### src/rtl/seg_pkg.sv
`default_nettype none
// ============================================================================
//  Module   : seg_pkg
//  Purpose  : Shared constants for the 7-segment capture path: active-low
//             segment glyphs, anode select patterns, capture FSM state
//             encoding and the glyph-to-decimal helper.
//  Revision : 1.0  initial release
// ============================================================================
package seg_pkg;

    // Active-low glyphs, bit0 = segment a .. bit6 = segment g
    localparam logic [6:0] SEG_0     = 7'h40;
    localparam logic [6:0] SEG_1     = 7'h79;
    localparam logic [6:0] SEG_2     = 7'h24;
    localparam logic [6:0] SEG_3     = 7'h30;
    localparam logic [6:0] SEG_4     = 7'h19;
    localparam logic [6:0] SEG_5     = 7'h12;
    localparam logic [6:0] SEG_6     = 7'h02;
    localparam logic [6:0] SEG_7     = 7'h78;
    localparam logic [6:0] SEG_8     = 7'h00;
    localparam logic [6:0] SEG_9     = 7'h10;
    localparam logic [6:0] SEG_BLANK = 7'h7F;

    // Active-low anode selects
    localparam logic [3:0] AN_D0   = 4'b1110;
    localparam logic [3:0] AN_D1   = 4'b1101;
    localparam logic [3:0] AN_D2   = 4'b1011;
    localparam logic [3:0] AN_D3   = 4'b0111;
    localparam logic [3:0] AN_ALL  = 4'b0000;
    localparam logic [3:0] AN_NONE = 4'b1111;

    // Capture FSM: waiting for first activity, counting stability, holding
    typedef enum logic [1:0] {
        ST_WAIT   = 2'd0,
        ST_SETTLE = 2'd1,
        ST_HELD   = 2'd2
    } seg_state_t;

    // Map an active-low glyph to its decimal value; unknown glyphs give 4'hF
    function automatic logic [3:0] seg_to_bcd(input logic [6:0] seg);
        logic [3:0] v;
        case (seg)
            SEG_0:   v = 4'd0;
            SEG_1:   v = 4'd1;
            SEG_2:   v = 4'd2;
            SEG_3:   v = 4'd3;
            SEG_4:   v = 4'd4;
            SEG_5:   v = 4'd5;
            SEG_6:   v = 4'd6;
            SEG_7:   v = 4'd7;
            SEG_8:   v = 4'd8;
            SEG_9:   v = 4'd9;
            default: v = 4'hF;
        endcase
        return v;
    endfunction

endpackage
`default_nettype wire

### src/rtl/seg_sync2.sv
`default_nettype none
// ============================================================================
//  Module   : seg_sync2
//  Purpose  : Parameterised-width two-flop synchroniser with a configurable
//             reset value, used to bring the display bus into the clk domain.
//  Revision : 1.0  initial release
// ============================================================================
module seg_sync2 #(
    parameter int               WIDTH     = 1,
    parameter logic [WIDTH-1:0] RESET_VAL = '0
) (
    input  logic             clk,
    input  logic             reset,
    input  logic [WIDTH-1:0] i_d,
    output logic [WIDTH-1:0] o_q
);

    logic [WIDTH-1:0] r_meta;
    logic [WIDTH-1:0] r_sync;

    // Two-stage resampling of the asynchronous bus
    always_ff @(posedge clk or posedge reset) begin
        if (reset) begin
            r_meta <= RESET_VAL;
            r_sync <= RESET_VAL;
        end else begin
            r_meta <= i_d;
            r_sync <= r_meta;
        end
    end

    assign o_q = r_sync;

endmodule
`default_nettype wire

### src/rtl/seg_mux_capture.sv
`default_nettype none
// ============================================================================
//  Module   : seg_mux_capture
//  Purpose  : Reconstructs the four digit patterns of a multiplexed 4-digit
//             7-segment bus. Each anode phase must be stable for
//             SETTLE_CYCLES before it is captured; a full set of four digit
//             captures is published as one frame with a frame_valid strobe.
//  Options  : SEG_MUX_CAPTURE_DECODE_EN adds bcd0..bcd3 decimal outputs.
//  Revision : 1.0  initial release
// ============================================================================
module seg_mux_capture #(
    parameter int SETTLE_CYCLES  = 4,
    parameter int TIMEOUT_CYCLES = 4096
) (
    input  logic       clk,
    input  logic       reset,
    input  logic [3:0] an_in,
    input  logic [6:0] num_in,
    output logic [6:0] digit0,
    output logic [6:0] digit1,
    output logic [6:0] digit2,
    output logic [6:0] digit3,
    output logic       frame_valid,
    output logic       lamp_test,
    output logic       pattern_err,
    output logic       stale
`ifdef SEG_MUX_CAPTURE_DECODE_EN
    ,
    output logic [3:0] bcd0,
    output logic [3:0] bcd1,
    output logic [3:0] bcd2,
    output logic [3:0] bcd3
`endif
);

    import seg_pkg::*;

    localparam int                    c_IDLE_W    = $clog2(TIMEOUT_CYCLES + 1);
    localparam logic [c_IDLE_W-1:0]   c_IDLE_MAX  = c_IDLE_W'(TIMEOUT_CYCLES);
    // The change cycle itself counts as the first stable cycle, so the
    // capture fires when the counter has reached SETTLE_CYCLES-1 and the
    // current sample still matches.
    localparam logic [7:0]            c_STAB_LAST = 8'(SETTLE_CYCLES - 1);

    // ---------------------------------------------------------------- input
    logic [3:0] w_an_s;
    logic [6:0] w_num_s;

    seg_sync2 #(.WIDTH(4), .RESET_VAL(AN_NONE)) u_sync_an (
        .clk   (clk),
        .reset (reset),
        .i_d   (an_in),
        .o_q   (w_an_s)
    );

    seg_sync2 #(.WIDTH(7), .RESET_VAL(SEG_BLANK)) u_sync_num (
        .clk   (clk),
        .reset (reset),
        .i_d   (num_in),
        .o_q   (w_num_s)
    );

    // ------------------------------------------------------------ registers
    seg_state_t            r_state;
    logic [7:0]            r_stab;
    logic [3:0]            r_an_prev;
    logic [6:0]            r_num_prev;
    logic [3:0]            r_seen;
    logic [3:0][6:0]       r_shadow;
    logic [3:0][6:0]       r_digit;
    logic                  r_frame_valid;
    logic                  r_pattern_err;
    logic                  r_lamp;
    logic [c_IDLE_W-1:0]   r_idle;

    // ---------------------------------------------------------- comb logic
    logic                  w_change;
    logic                  w_capture;
    logic                  w_legal;
    logic                  w_is_all;
    logic                  w_is_bad;
    logic [1:0]            w_idx;
    logic [3:0]            w_seen_set;
    logic                  w_frame_done;
    logic [3:0][6:0]       w_shadow_next;

    assign w_change  = ({w_an_s, w_num_s} != {r_an_prev, r_num_prev});
    assign w_capture = (r_state == ST_SETTLE) && !w_change && (r_stab == c_STAB_LAST);

    // Classify the synchronised anode pattern
    always_comb begin
        w_legal  = 1'b0;
        w_is_all = 1'b0;
        w_is_bad = 1'b0;
        w_idx    = 2'd0;
        case (w_an_s)
            AN_D0:   begin w_legal = 1'b1; w_idx = 2'd0; end
            AN_D1:   begin w_legal = 1'b1; w_idx = 2'd1; end
            AN_D2:   begin w_legal = 1'b1; w_idx = 2'd2; end
            AN_D3:   begin w_legal = 1'b1; w_idx = 2'd3; end
            AN_ALL:  w_is_all = 1'b1;
            AN_NONE: ;
            default: w_is_bad = 1'b1;
        endcase
    end

    assign w_seen_set   = r_seen | (4'b0001 << w_idx);
    assign w_frame_done = w_capture && w_legal && (w_seen_set == 4'hF);

    // Shadow bank as it will look after this cycle's capture, so a frame
    // completed by this capture publishes the digit being written now
    always_comb begin
        w_shadow_next = r_shadow;
        if (w_capture && w_legal) begin
            w_shadow_next[w_idx] = w_num_s;
        end
    end

    // Stability FSM: one capture per stable phase of the synchronised bus
    always_ff @(posedge clk or posedge reset) begin
        if (reset) begin
            r_state    <= ST_WAIT;
            r_stab     <= 8'd0;
            r_an_prev  <= AN_NONE;
            r_num_prev <= SEG_BLANK;
        end else begin
            r_an_prev  <= w_an_s;
            r_num_prev <= w_num_s;
            case (r_state)
                ST_WAIT: begin
                    if (w_change) begin
                        r_state <= ST_SETTLE;
                        r_stab  <= 8'd1;
                    end
                end
                ST_SETTLE: begin
                    if (w_change) begin
                        r_stab <= 8'd1;
                    end else if (r_stab == c_STAB_LAST) begin
                        r_state <= ST_HELD;
                    end else begin
                        r_stab <= r_stab + 8'd1;
                    end
                end
                ST_HELD: begin
                    if (w_change) begin
                        r_state <= ST_SETTLE;
                        r_stab  <= 8'd1;
                    end
                end
                default: begin
                    r_state <= ST_WAIT;
                    r_stab  <= 8'd0;
                end
            endcase
        end
    end

    // Capture datapath: shadow bank, seen mask, frame publication and flags
    always_ff @(posedge clk or posedge reset) begin
        if (reset) begin
            r_shadow      <= {4{SEG_BLANK}};
            r_digit       <= {4{SEG_BLANK}};
            r_seen        <= 4'h0;
            r_frame_valid <= 1'b0;
            r_pattern_err <= 1'b0;
        end else begin
            r_frame_valid <= 1'b0;
            r_pattern_err <= 1'b0;
            if (w_capture) begin
                if (w_legal) begin
                    r_shadow <= w_shadow_next;
                    if (w_frame_done) begin
                        r_digit       <= w_shadow_next;
                        r_frame_valid <= 1'b1;
                        r_seen        <= 4'h0;
                    end else begin
                        r_seen <= w_seen_set;
                    end
                end else if (w_is_all) begin
                    // All anodes lit: restart the frame, keep shadow contents
                    r_seen <= 4'h0;
                end else if (w_is_bad) begin
                    r_pattern_err <= 1'b1;
                end
            end
        end
    end

    // Lamp-test flag follows the synchronised anodes without settling
    always_ff @(posedge clk or posedge reset) begin
        if (reset) begin
            r_lamp <= 1'b0;
        end else begin
            r_lamp <= (w_an_s == AN_ALL);
        end
    end

    // Saturating idle counter, cleared by any capture event
    always_ff @(posedge clk or posedge reset) begin
        if (reset) begin
            r_idle <= '0;
        end else if (w_capture) begin
            r_idle <= '0;
        end else if (r_idle != c_IDLE_MAX) begin
            r_idle <= r_idle + 1'b1;
        end
    end

`ifdef SEG_MUX_CAPTURE_DECODE_EN
    logic [3:0] r_bcd0;
    logic [3:0] r_bcd1;
    logic [3:0] r_bcd2;
    logic [3:0] r_bcd3;

    // Decimal view of the frame, updated together with the digit outputs
    always_ff @(posedge clk or posedge reset) begin
        if (reset) begin
            r_bcd0 <= 4'hF;
            r_bcd1 <= 4'hF;
            r_bcd2 <= 4'hF;
            r_bcd3 <= 4'hF;
        end else if (w_frame_done) begin
            r_bcd0 <= seg_to_bcd(w_shadow_next[0]);
            r_bcd1 <= seg_to_bcd(w_shadow_next[1]);
            r_bcd2 <= seg_to_bcd(w_shadow_next[2]);
            r_bcd3 <= seg_to_bcd(w_shadow_next[3]);
        end
    end

    assign bcd0 = r_bcd0;
    assign bcd1 = r_bcd1;
    assign bcd2 = r_bcd2;
    assign bcd3 = r_bcd3;
`endif

    // ------------------------------------------------------------- outputs
    assign digit0      = r_digit[0];
    assign digit1      = r_digit[1];
    assign digit2      = r_digit[2];
    assign digit3      = r_digit[3];
    assign frame_valid = r_frame_valid;
    assign pattern_err = r_pattern_err;
    assign lamp_test   = r_lamp;
    assign stale       = (r_idle == c_IDLE_MAX);

endmodule
`default_nettype wire

### config.mk
export PLATFORM = asap7
export DESIGN_NAME = seg_mux_capture
export DESIGN_NICKNAME = d
export VERILOG_FILES = /design/src/rtl/seg_pkg.sv /design/src/rtl/seg_sync2.sv /design/src/rtl/seg_mux_capture.sv
export SDC_FILE = /design/constraint.sdc
export NUM_CORES = 1
export LEC_CHECK = 0
export ABC_CLOCK_PERIOD_IN_PS = 820
export BUFFER_PORTS_ARGS = -buffer_cell BUFx3_ASAP7_75t_R
export CAP_MARGIN = 10
export CORE_MARGIN = 1.5
export CORE_UTILIZATION = 45
export CORNER = BC
export CTS_CLUSTER_SIZE = 40
export DETAILED_ROUTE_END_ITERATION = 16
export GPL_TIMING_DRIVEN = 0
export PLACE_DENSITY = 0.73
export SLEW_MARGIN = 40
export SYNTH_ARGS = -nofsm -noshare
export SYNTH_HDL_FRONTEND = slang
export SYNTH_SLANG_ARGS = --single-unit
### constraint.sdc
# times in ps, capacitances in fF
create_clock -name clk -period 820 [get_ports clk]
set_clock_uncertainty 15 [all_clocks]
set_input_delay 82 -clock clk [delete_from_list [all_inputs] [get_ports clk]]
set_output_delay 82 -clock clk [all_outputs]
set_load 2 [all_outputs]
; ---- After elaboration in Yosys (flattened, before gate mapping)
; Cells that the tools add are included.
[totals]
ff_bits = 119
word_cells = 88
in_bits = 13
output_inout_bits = 32
[classes]
reduce_logical = 18
n_lt_le_gt_ge = 2
eq_ne = 16
add_sub_neg = 2
shift = 1
bitwise = 1
n_mux = 27
[ops]
columns = operator, count
row1 = bitwise mux 28 bit, 1
row2 = two-way mux 28 bit, 1
row3 = two-way mux 13 bit, 2
row4 = two-way mux 8 bit, 3
row5 = equality test 4 bit (second input constant), 5
row6 = case mux 8 bit (2 select lines), 1
row7 = demux 7 bit (select 2 bit), 1
row8 = adder 13 x 1 -> 13 bit (second input constant), 1
row9 = equality test 13 bit (second input constant), 1
row10 = inequality test 13 bit (second input constant), 1
row11 = two-way mux 4 bit, 3
row12 = inequality test 11 bit, 1
row13 = two-way mux 1 bit, 9
row14 = adder 8 x 1 -> 8 bit (second input constant), 1
row15 = equality test 8 x 2 -> 1 bit (second input constant), 1
row16 = two-way mux 7 bit, 1
row17 = two-way mux 2 bit, 3
row18 = case mux 2 bit (3 select lines), 1
row19 = AND reduction 2 bit, 3
row20 = AND reduction 3 bit, 2
row21 = OR reduction 6 bit, 1
row22 = logical AND 1 bit, 5
row23 = equality test 4 x 3 -> 1 bit (second input constant), 1
row24 = zero test 4 bit, 1
row25 = 15 further kinds, 17

; ---- Longest topological paths before layout
; Gate-level depths: netlist of the first run.
[depth]
depth_word = 9
ltp_mapped = 9
depth_no_buf = 6

; ---- By module
; Synthesis of the first run repeated with hierarchy kept, for this count alone.
[unflattened]
hier_cells = 487
area_unflattened_um2 = 79.723
[by_module_without_submodules]
columns = mod, seq_area_each_um2, n_inst, area_per_inst_um2, cells_per_inst
row1 = seg_mux_capture, 36.771, 1, 69.547, 439
row2 = seg_sync2 (u_sync_num), 5.307, 1, 6.444, 30
row3 = seg_sync2 (u_sync_an), 3.033, 1, 3.732, 18

; ---- Worst setup path before layout of the first run
; Ideal clock, no wire load.
[synth_timing]
path_type = register to register
from = register u_sync_num.r_sync[6] (netlist: u_sync_num.o_q[6])
to = register r_seen[0]
slack_ps = 558.2
synth_period_minus_slack_ps = 261.8
t_required_ps = 798.6
arrival_time_ps = 240.4
path_stages_with_launch = 9
path_buffers = 2
setup_time_ps = 6.4
path_cell_list = DFFASRHQNx1 -> XOR2x2 -> OR4x1 -> OR5x1 -> BUFx3 -> OR4x2 -> BUFx6f -> AOI21x1 -> NOR2x1
[synth_between]
elab_chain_len = 8
elab_cells_between_ends = 9
classes_between = 1 x eq/ne / 2 x mux / 6 x reduce/logical
[synth_lines]
columns = element, line_no
row1 = "start, declared", seg_sync2.sv:19  ; logic [WIDTH-1:0] r_sync;
row2 = "start signal, assigned", seg_sync2.sv:28  ; r_sync <= r_meta;
row3 = inequality test 11 bit (*), seg_mux_capture.sv:87  ; assign w_change = ({w_an_s, w_num_s} != {r_an_prev, r_num_prev});
row4 = zero test 1 bit (*), seg_mux_capture.sv:88  ; assign w_capture = (r_state == ST_SETTLE) && !w_change && (r_stab == c_STAB_LAST);
row5 = logical AND 1 bit (*) (2 in series), seg_mux_capture.sv:88
row6 = logical AND 1 bit (2 in series), seg_mux_capture.sv:108  ; assign w_frame_done = w_capture && w_legal && (w_seen_set == 4'hF);
row7 = two-way mux 4 bit, seg_mux_capture.sv:173  ; if (w_frame_done) begin
row8 = two-way mux 4 bit, seg_mux_capture.sv:171  ; if (w_legal) begin
row9 = "end signal, assigned", seg_mux_capture.sv:178  ; r_seen <= w_seen_set;
row10 = "end, declared", seg_mux_capture.sv:68  ; logic [3:0] r_seen;
; Mark *: on every way between the ends. The rest lies on a longest branch, timed or not.
; A chain may end at the register's enable or synchronous reset.

; ---- Worst setup path after layout of the first run
[layout_timing]
from = register r_idle[5]
to = output stale
[layout_between]
elab_chain_len = 1
[layout_lines]
columns = element, line_no
row1 = "start, declared", seg_mux_capture.sv:74  ; logic [c_IDLE_W-1:0] r_idle;
row2 = "start signal, assigned", seg_mux_capture.sv:206  ; r_idle <= r_idle + 1'b1;
row3 = equality test 13 bit, seg_mux_capture.sv:245  ; assign stale = (r_idle == c_IDLE_MAX);
row4 = "end, declared", seg_mux_capture.sv:26  ; output logic stale
; No other way between the ends.

==> metrics.md, run 1 <==
| Metric | Value |
|---|---|
| GRT busiest layer | M2 |
| Slew @ Worst Pin | 52.7 ps |
| CP startpoint kind | register |
| I/O Buffers | 44 |
| Tcrit/Tclk final | 37.2% |
| DRC | 0 |
| Filler Cell Count | 785 |
| # setup viols final | 0 |
| Worst Path Max Fanout | 5 |
| Critical path data required time | 723 ps |
| Die W | 15.8 um |
| Post-layout util | 57.2% |
| Synth area leaders | DFFASRHQNx1, AO21x1, INVx1 |
| Nets@finish | 648 |
| Vias in the first global route | 4315 |
| Largest net degree at the start of global routing | 31 |
| Synth Cell Area | 74.3 um2 |
| GR Util M2 | 14.4% |
| Post-Route WL | 1280 um |
| Iter 0 DRT Violations | 117 |
| First-pass GRT wire length | 2110 um |
| Sw Ratio | 29.8% |
| Grt M3 use | 13.3% |
| Final Hold Viols | 0 |
| TritonCTS Buffers | 17 |
| CTS tree | done |
| Clock root buffer | BUFx4 |
| Worst vdd ir | 0.00179 V |
| Post-synthesis simple-gate area fraction | 15.1% |
| FF+latch count, synth | 119 |
| DP HPWL | 964 um |
| Total of max-cap violations | 0 |
| P_leak | 45.2 nW |
| Class of the worst hold path | input port to register |
| Slew margin rel. | 83.5% |
| Core ar. | 162 um2 |
| Cell variety after synth | 32 |
| Compound-Gate Fraction of Synth Area | 13.2% |
| Post-CTS sizing | 0 |
| Die height | 15.8 um |
| DR WL/cell | 1.73 um |
| Yosys warns | 1 |
| Post-synthesis sequential area ratio | 60.7% |
| WS Path Type | register to output port |
| Area Growth Syn to Fin | 25.0% |
| # diodes | 0 |
| XOR/XNOR Fraction of Synth Area | 4.53% |
| Pre-antenna DRT Iters | 4 |
| Longest Clk Path Bufs | 2 |
| Post-DRT Antenna Nets | 0 |
| GP Congestion | 0.576 |
| M4 Use GR | 2.39% |
| Internal power | 0.283 mW |
| Starting Density | 45.7% |
| Worst path arrival time | 208 ps |
| Final min period | 305 ps |
| Switch Pwr | 0.120 mW |
| Reg power frac | 35.3% |
| Post-synthesis adder-cell area fraction | 0.177% |
| Crit. End Element | output port |
| Yosys top cell by area | DFFASRHQNx1 |
| Fmax | 3280 MHz |
| Comb power frac | 6.7% |
| GRT Util Overall | 6.55% |
| Ports | 45 |
| DR vias | 4634 |
| Final std cells w/o fill | 742 |
| Mapped Cells | 440 |
| H-Tree Depth | 4 |
| Largest family of logic cells by synthesized area | simple AND/OR/NAND/NOR gates |
| Syn Area/Cell | 0.169 um2 |
| Setup TNS | 0 ps |
| Worst skew pair latency | 64 ps |
| CTS sink count | 119 |
| Placed cell count | 700 |
| Row cnt | 47 |
| Pins over their slew limit | 0 |
| Status | complete, no violations |
| Grt total ovfl | 0 |
| Layout cell share with drive strength beyond 1 | 28.4% |
| RSZ-0062 raised after global routing | false |
| Clock-pin slew on the worst setup and hold paths | 12 ps |
| Slack of the critical path | 515 ps |
| Power per cell area | 4340 nW/um2 |
| Clock network fraction of total power | 57.9% |
| Vias per Instance | 6.25 |
| Pre-CTS setup slack | 536 ps |
| Die area | 251 um2 |
| Top-area cell type share of the netlist area | 60.7% |
==> logic make-up (layout without fill, tap and decap cells) <==
logic type | count (synthesis) | count (layout)
xor gates and xnor gates | 21 | 21
other | 1 | 119
adders and majority gates | 1 | 1
DFF | 119 | 119
and+or+nand+nor | 119 | 119
buffers and inverters | 89 | 179
AOI/OAI and AO/OA | 90 | 90
==> worst max-delay path, cell delays in order (launching register included) <==
cell and delay, ps:
DFFASRHQNx1 55, AND4x1 27, AND4x1 24, AND4x1 26
BUFx3 16
==> cells in the final DEF, fill, tap and decap left out, types with 2 or more instances in the layout <==
| master | Yosys | routed |
|---|---|---|
| BUFx16f | 0 | 4 |
| AND4x1 | 8 | 8 |
| INVx5 | 0 | 7 |
| AOI21x1 | 6 | 6 |
| OR4x1 | 11 | 11 |
| XOR2x2 | 18 | 18 |
| BUFx3 | 4 | 48 |
| AND3x1 | 13 | 13 |
| INVx2 | 2 | 2 |
| AND5x1 | 3 | 3 |
| NAND2x1 | 19 | 19 |
| OAI21x1 | 10 | 10 |
| OR5x1 | 7 | 7 |
| XNOR2x2 | 3 | 3 |
| AOI22x1 | 14 | 14 |
| INVx1 | 67 | 66 |
| OR3x1 | 12 | 12 |
| BUFx10 | 0 | 16 |
| BUFx2 | 15 | 26 |
| INVx3 | 0 | 6 |
| AND2x2 | 23 | 23 |
| AO21x1 | 36 | 36 |
| TIEHIx1 | 1 | 119 |
| DFFASRHQNx1 | 119 | 119 |
| OA21x2 | 20 | 20 |
| NAND3x1 | 2 | 2 |
| NOR2x1 | 16 | 16 |
| OR2x2 | 3 | 3 |
==> path summary, 6_finish.rpt <==
check	from	to	slack [ps]	cells after the start
max	r_idle[5]	stale	515	4
min in group asynchronous	reset	r_idle[2]	12	2
min reg2reg	u_sync_num.r_meta[4]	u_sync_num.o_q[4]	14	1
min	an_in[1]	u_sync_an.r_meta[1]	5	1
max reg2reg	u_sync_num.o_q[5]	digit2[0]	530	8
max in group asynchronous	reset	u_sync_num.o_q[3]	678	4
==> repair_timing <==
item,4_1_cts,5_1_grt
setup buffers,0,0
hold endpoints to repair,0,10
setup endpoints to repair,0,0
hold buffers,0,10
==> state kept, by name, indices dropped and copies added (netlist names) <==
signal,count
u_sync_num.o_q,7
r_num_prev,7
r_an_prev,4
r_state,2
u_sync_an.o_q,4
r_shadow,28
frame_valid,1
r_seen,4
digit1,7
u_sync_an.r_meta,4
digit3,7
digit2,7
lamp_test,1
r_stab,8
r_idle,13
digit0,7
pattern_err,1
u_sync_num.r_meta,7
==> Yosys cell counts <==
master	count
OR4x2	1
INVx2	2
NOR2x1	16
AOI211x1	1
AO21x1	36
INVx1	67
XOR2x2	18
BUFx2	15
AOI21x1	6
NAND2x1	19
AND4x1	8
AOI221x1	1
OA21x2	20
NAND3x1	2
AOI22x1	14
OR5x1	7
BUFx3	4
AO222x2	1
OR2x2	3
BUFx6f	1
OAI21x1	10
OR3x1	12
DFFASRHQNx1	119
MAJx2	1
NOR3x1	1
AND5x1	3
OR4x1	11
AND3x1	13
TIEHIx1	1
OA211x2	1
XNOR2x2	3
AND2x2	23
==> power by group through the flow <==
stage | combinational, mW | sequential [mW] | clock, mW
final | 0.0272 | 0.142 | 0.233
after global routing | 0.0287 | 0.143 | 0.243
after CTS | 0.0259 | 0.143 | 0.236
after detailed placement | 0.0259 | 0.145 | 0
after global placement | 0.0228 | 0.146 | 0
after floorplan | 0.0195 | 0.145 | 0
==> metal layers <==
layer / vias to the layer above / wire [um] / share of wire (%)
M7: - / 0 / 0
M5: 0 / 33 / 2.6
M6: 0 / 0 / 0
M1: 1722 / - / -
M3: 244 / 680 / 53
M2: 2631 / 464 / 36
M4: 37 / 106 / 8.3
==> layout make-up <==
type                            count  area, um2  area share (%)
Clock buffer                       19       3.62            3.89
Inverter                           69       3.08            3.31
Buffer                             20       1.59            1.71
Clock inverter                     13       1.17            1.26
Timing Repair Buffer               58       5.86            6.31
Multi-Input combinational cell    231       24.5            26.4
Tap cell                           94       2.74            2.95
Tie cell                          119       5.21            5.61
Sequential cell                   119       45.1            48.6
==> metrics by stage <==
stage,total power [mW],hold WS [ps],instance area [um2]
2_1_floorplan,0.165,15.8,79.4
3_3_place_gp,0.169,15.9,86.0
3_5_place_dp,0.171,16.3,87.3
4_1_cts,0.404,1.54,92.1
5_1_grt,0.414,1.00,92.9
6_report,0.403,5.32,92.9
No activity file was read; power rests on OpenSTA's default activity.
==> inputs of run 2 (changes only) <==
Settings changed: ABC_CLOCK_PERIOD_IN_PS 820 to 268, PLACE_DENSITY 0.73 to 0.75.
Clock period 820 ps to 268 ps, I/O delays scaled along.
==> run 2 against run 1 <==
  * Clock power rose to 3.2 times the previous value
  * Non-clock buffer count rose by 64
  * Core utilization rose by 4.0 points
  * Cell count grew 8.6%
  * Hold slack improved by 1.0 ps
  * First-iteration DRC count up 4.3%
  * Flip-flop and latch count unchanged
  * Clock-buffer cell count shrank 2
  * Sequential share of layout area shrank 3.2 points
  * Critical path depth rose by 4
  * Largest power group unchanged
==> metrics.md, run 2 (synthesized netlist as in run 1, its figures left out) <==
| Metric | Value |
|---|---|
| H-Tree Depth | 4 (unchanged) |
| Tcrit/Tclk final | 97.7% |
| I/O Buffers | 44 (unchanged) |
| Worst Path Max Fanout | 10 (+5) |
| # setup viols final | 0 (unchanged) |
| Final min period | 262 ps |
| Vias in the first global route | 4671 (+8.3%) |
| Post-DP Area | 86.7 um2 (-0.70%) |
| DR WL/cell | 1.70 um (-1.7%) |
| Max reg flops | 28 (unchanged) |
| Worst path bufs/invs | 2 (+1) |
| GRT Util Overall | 7.11% (+0.56 points) |
| CP startpoint kind | register |
| TritonCTS Buffers | 17 (unchanged) |
| Post-Route WL | 1370 um (+6.8%) |
| Top Family by Delay on Critical Path | simple AND/OR/NAND/NOR gates |
| Top flop regs | r_shadow (28), r_idle (13), r_stab (8) |
| Setup TNS | 0 ps (unchanged) |
| Worst path arrival time | 303 ps (+94 ps) |
| Iter 0 DRT Violations | 122 (+4.3%) |
| Slew margin rel. | 71.2% (-12 points) |
| # diodes | 0 (unchanged) |
| Critical-path cell list | BUFx3 -> XNOR2x2 -> OR3x1 -> NAND3x1 -> AND5x2 -> BUFx3 -> NOR2x1 -> AO21x1 |
| Nets@finish | 712 (+9.9%) |
| Crit. End Element | register |
| Final Hold Viols | 0 (unchanged) |
| Clock-pin slew on the worst setup and hold paths | 13 ps (about the same) |
| DRC | 0 (unchanged) |
| CP peak stage delay | 48 ps (-7 ps) |
| Power per cell area | 12900 nW/um2 (+200%) |
| Final instance area | 99.4 um2 (+7.1%) |
| Starting Density | 45.7% (unchanged) |
| Total of max-cap violations | 0 (unchanged) |
| Grt total ovfl | 0 (unchanged) |
| Fmax | 3820 MHz |
| Die height | 15.8 um (unchanged) |
| Clock root buffer | BUFx4 |
| DR vias | 5000 (+7.9%) |
| Post-DRT Antenna Nets | 0 (unchanged) |
| Vias per Instance | 6.20 (-0.67%) |
| Layout cell share with drive strength beyond 1 | 35.0% (+6.6 points) |
| Pins over their slew limit | 0 (unchanged) |
| P_leak | 49.0 nW (+8.3%) |
| First-pass GRT wire length | 2270 um (+7.5%) |
| Core ar. | 162 um2 (unchanged) |
| GP Congestion | 0.568 (-1.4%) |
| Slew @ Worst Pin | 92.2 ps (+39.5 ps) |
| DP HPWL | 938 um (-2.7%) |
| WS Path Type | register to register |
| CTS tree | done |
| Most frequent cells in the layout | DFFASRHQNx1, TIEHIx1, BUFx2 |
| CTS sink count | 119 (unchanged) |
| Ports | 45 (unchanged) |
| Worst vdd ir | 0.00494 V (+180%) |
| Critical Path Most Common Cell | BUFx3 |
| Worst path slowest cell | DFFASRHQNx1 |
| Worst skew pair latency | 62 ps (-2 ps) |
| RSZ-0062 raised after global routing | false |
| Largest register by flop count | r_shadow |
| Longest Clk Path Bufs | 2 (unchanged) |
| Largest net degree at the start of global routing | 54 (+74%) |
| Pre-antenna DRT Iters | 4 (unchanged) |
| Die W | 15.8 um (unchanged) |
| Status | complete, no violations |
| Row cnt | 47 (unchanged) |
| Critical path data required time | 309 ps (-414 ps) |
| Class of the worst hold path | input port to register |
| Die area | 251 um2 (unchanged) |
| Area Growth Syn to Fin | 33.8% |
==> run 2: path summary, 6_finish.rpt <==
check / endpoint / cells past startpoint / slack, ps / start
max: digit2[3] / 8 / 6 / u_sync_an.o_q[2]
min: u_sync_num.r_meta[4] / 6 / 6 / num_in[4]
max reg2reg: digit2[3] / 8 / 6 / u_sync_an.o_q[2]
min reg2reg: u_sync_an.o_q[2] / 1 / 14 / u_sync_an.r_meta[2]
max in group asynchronous: u_sync_an.r_meta[3] / 7 / 144 / reset
min in group asynchronous: digit1[2] / 6 / 12 / reset
==> run 2: stage by stage <==
step / hold slack (ps) / utilization, % / instances / power, mW / setup slack, ps
final: 6.34 / 61.2 / 806 / 1.28 / 6.03
after CTS: 4.56 / 60.8 / 798 / 1.29 / 1.46
after global routing: 3.19 / 61.2 / 806 / 1.32 / 0.807
after floorplan: 1.83 / - / 558 / 0.504 / 6.17
after global placement: 12.0 / 53.0 / 696 / 0.516 / -39.9
after detailed placement: 12.0 / 53.4 / 698 / 0.520 / -17.1
==> run 2: tightest hold or removal path, cell delays in order <==
cell and delay, ps:
BUFx2 10, BUFx2 12, BUFx2 12, BUFx3 11, BUFx2 12, BUFx2 12
==> run 2: cell type report <==
cell class | instances | area [um2]
fill | 766 | 63.0
buffer | 18 | 1.49
tie | 119 | 5.21
multi-input combinational | 231 | 24.7
clock inverter | 15 | 3.30
timing repair buffer | 124 | 10.4
inverter | 69 | 3.11
tap | 94 | 2.74
clock buffer | 17 | 3.37
sequential | 119 | 45.1
==> run 2: what timing repair did <==
item / in CTS / in global routing
endpoints found under the setup margin: 37 / 33
hold buffers: 60 / 0
pin swaps: 2 / 2
gates resized for setup: 1 / 4
setup buffers: 10 / 8
endpoints found under the hold margin: 62 / 0
==> run 2: per-layer routing <==
metal / wire length, um / global-route usage [%]
M7: 0 / 0
M6: 0 / 0
M5: 31 / 1.95
M4: 131 / 2.68
M3: 722 / 14.6
M2: 485 / 15.5
==> run 2: where the power goes <==
part,internal [mW],switching (mW),total [mW]
combinational,0.0445,0.0578,0.102
sequential,0.427,0.00628,0.433
clock,0.399,0.349,0.748
total,0.871,0.413,1.28
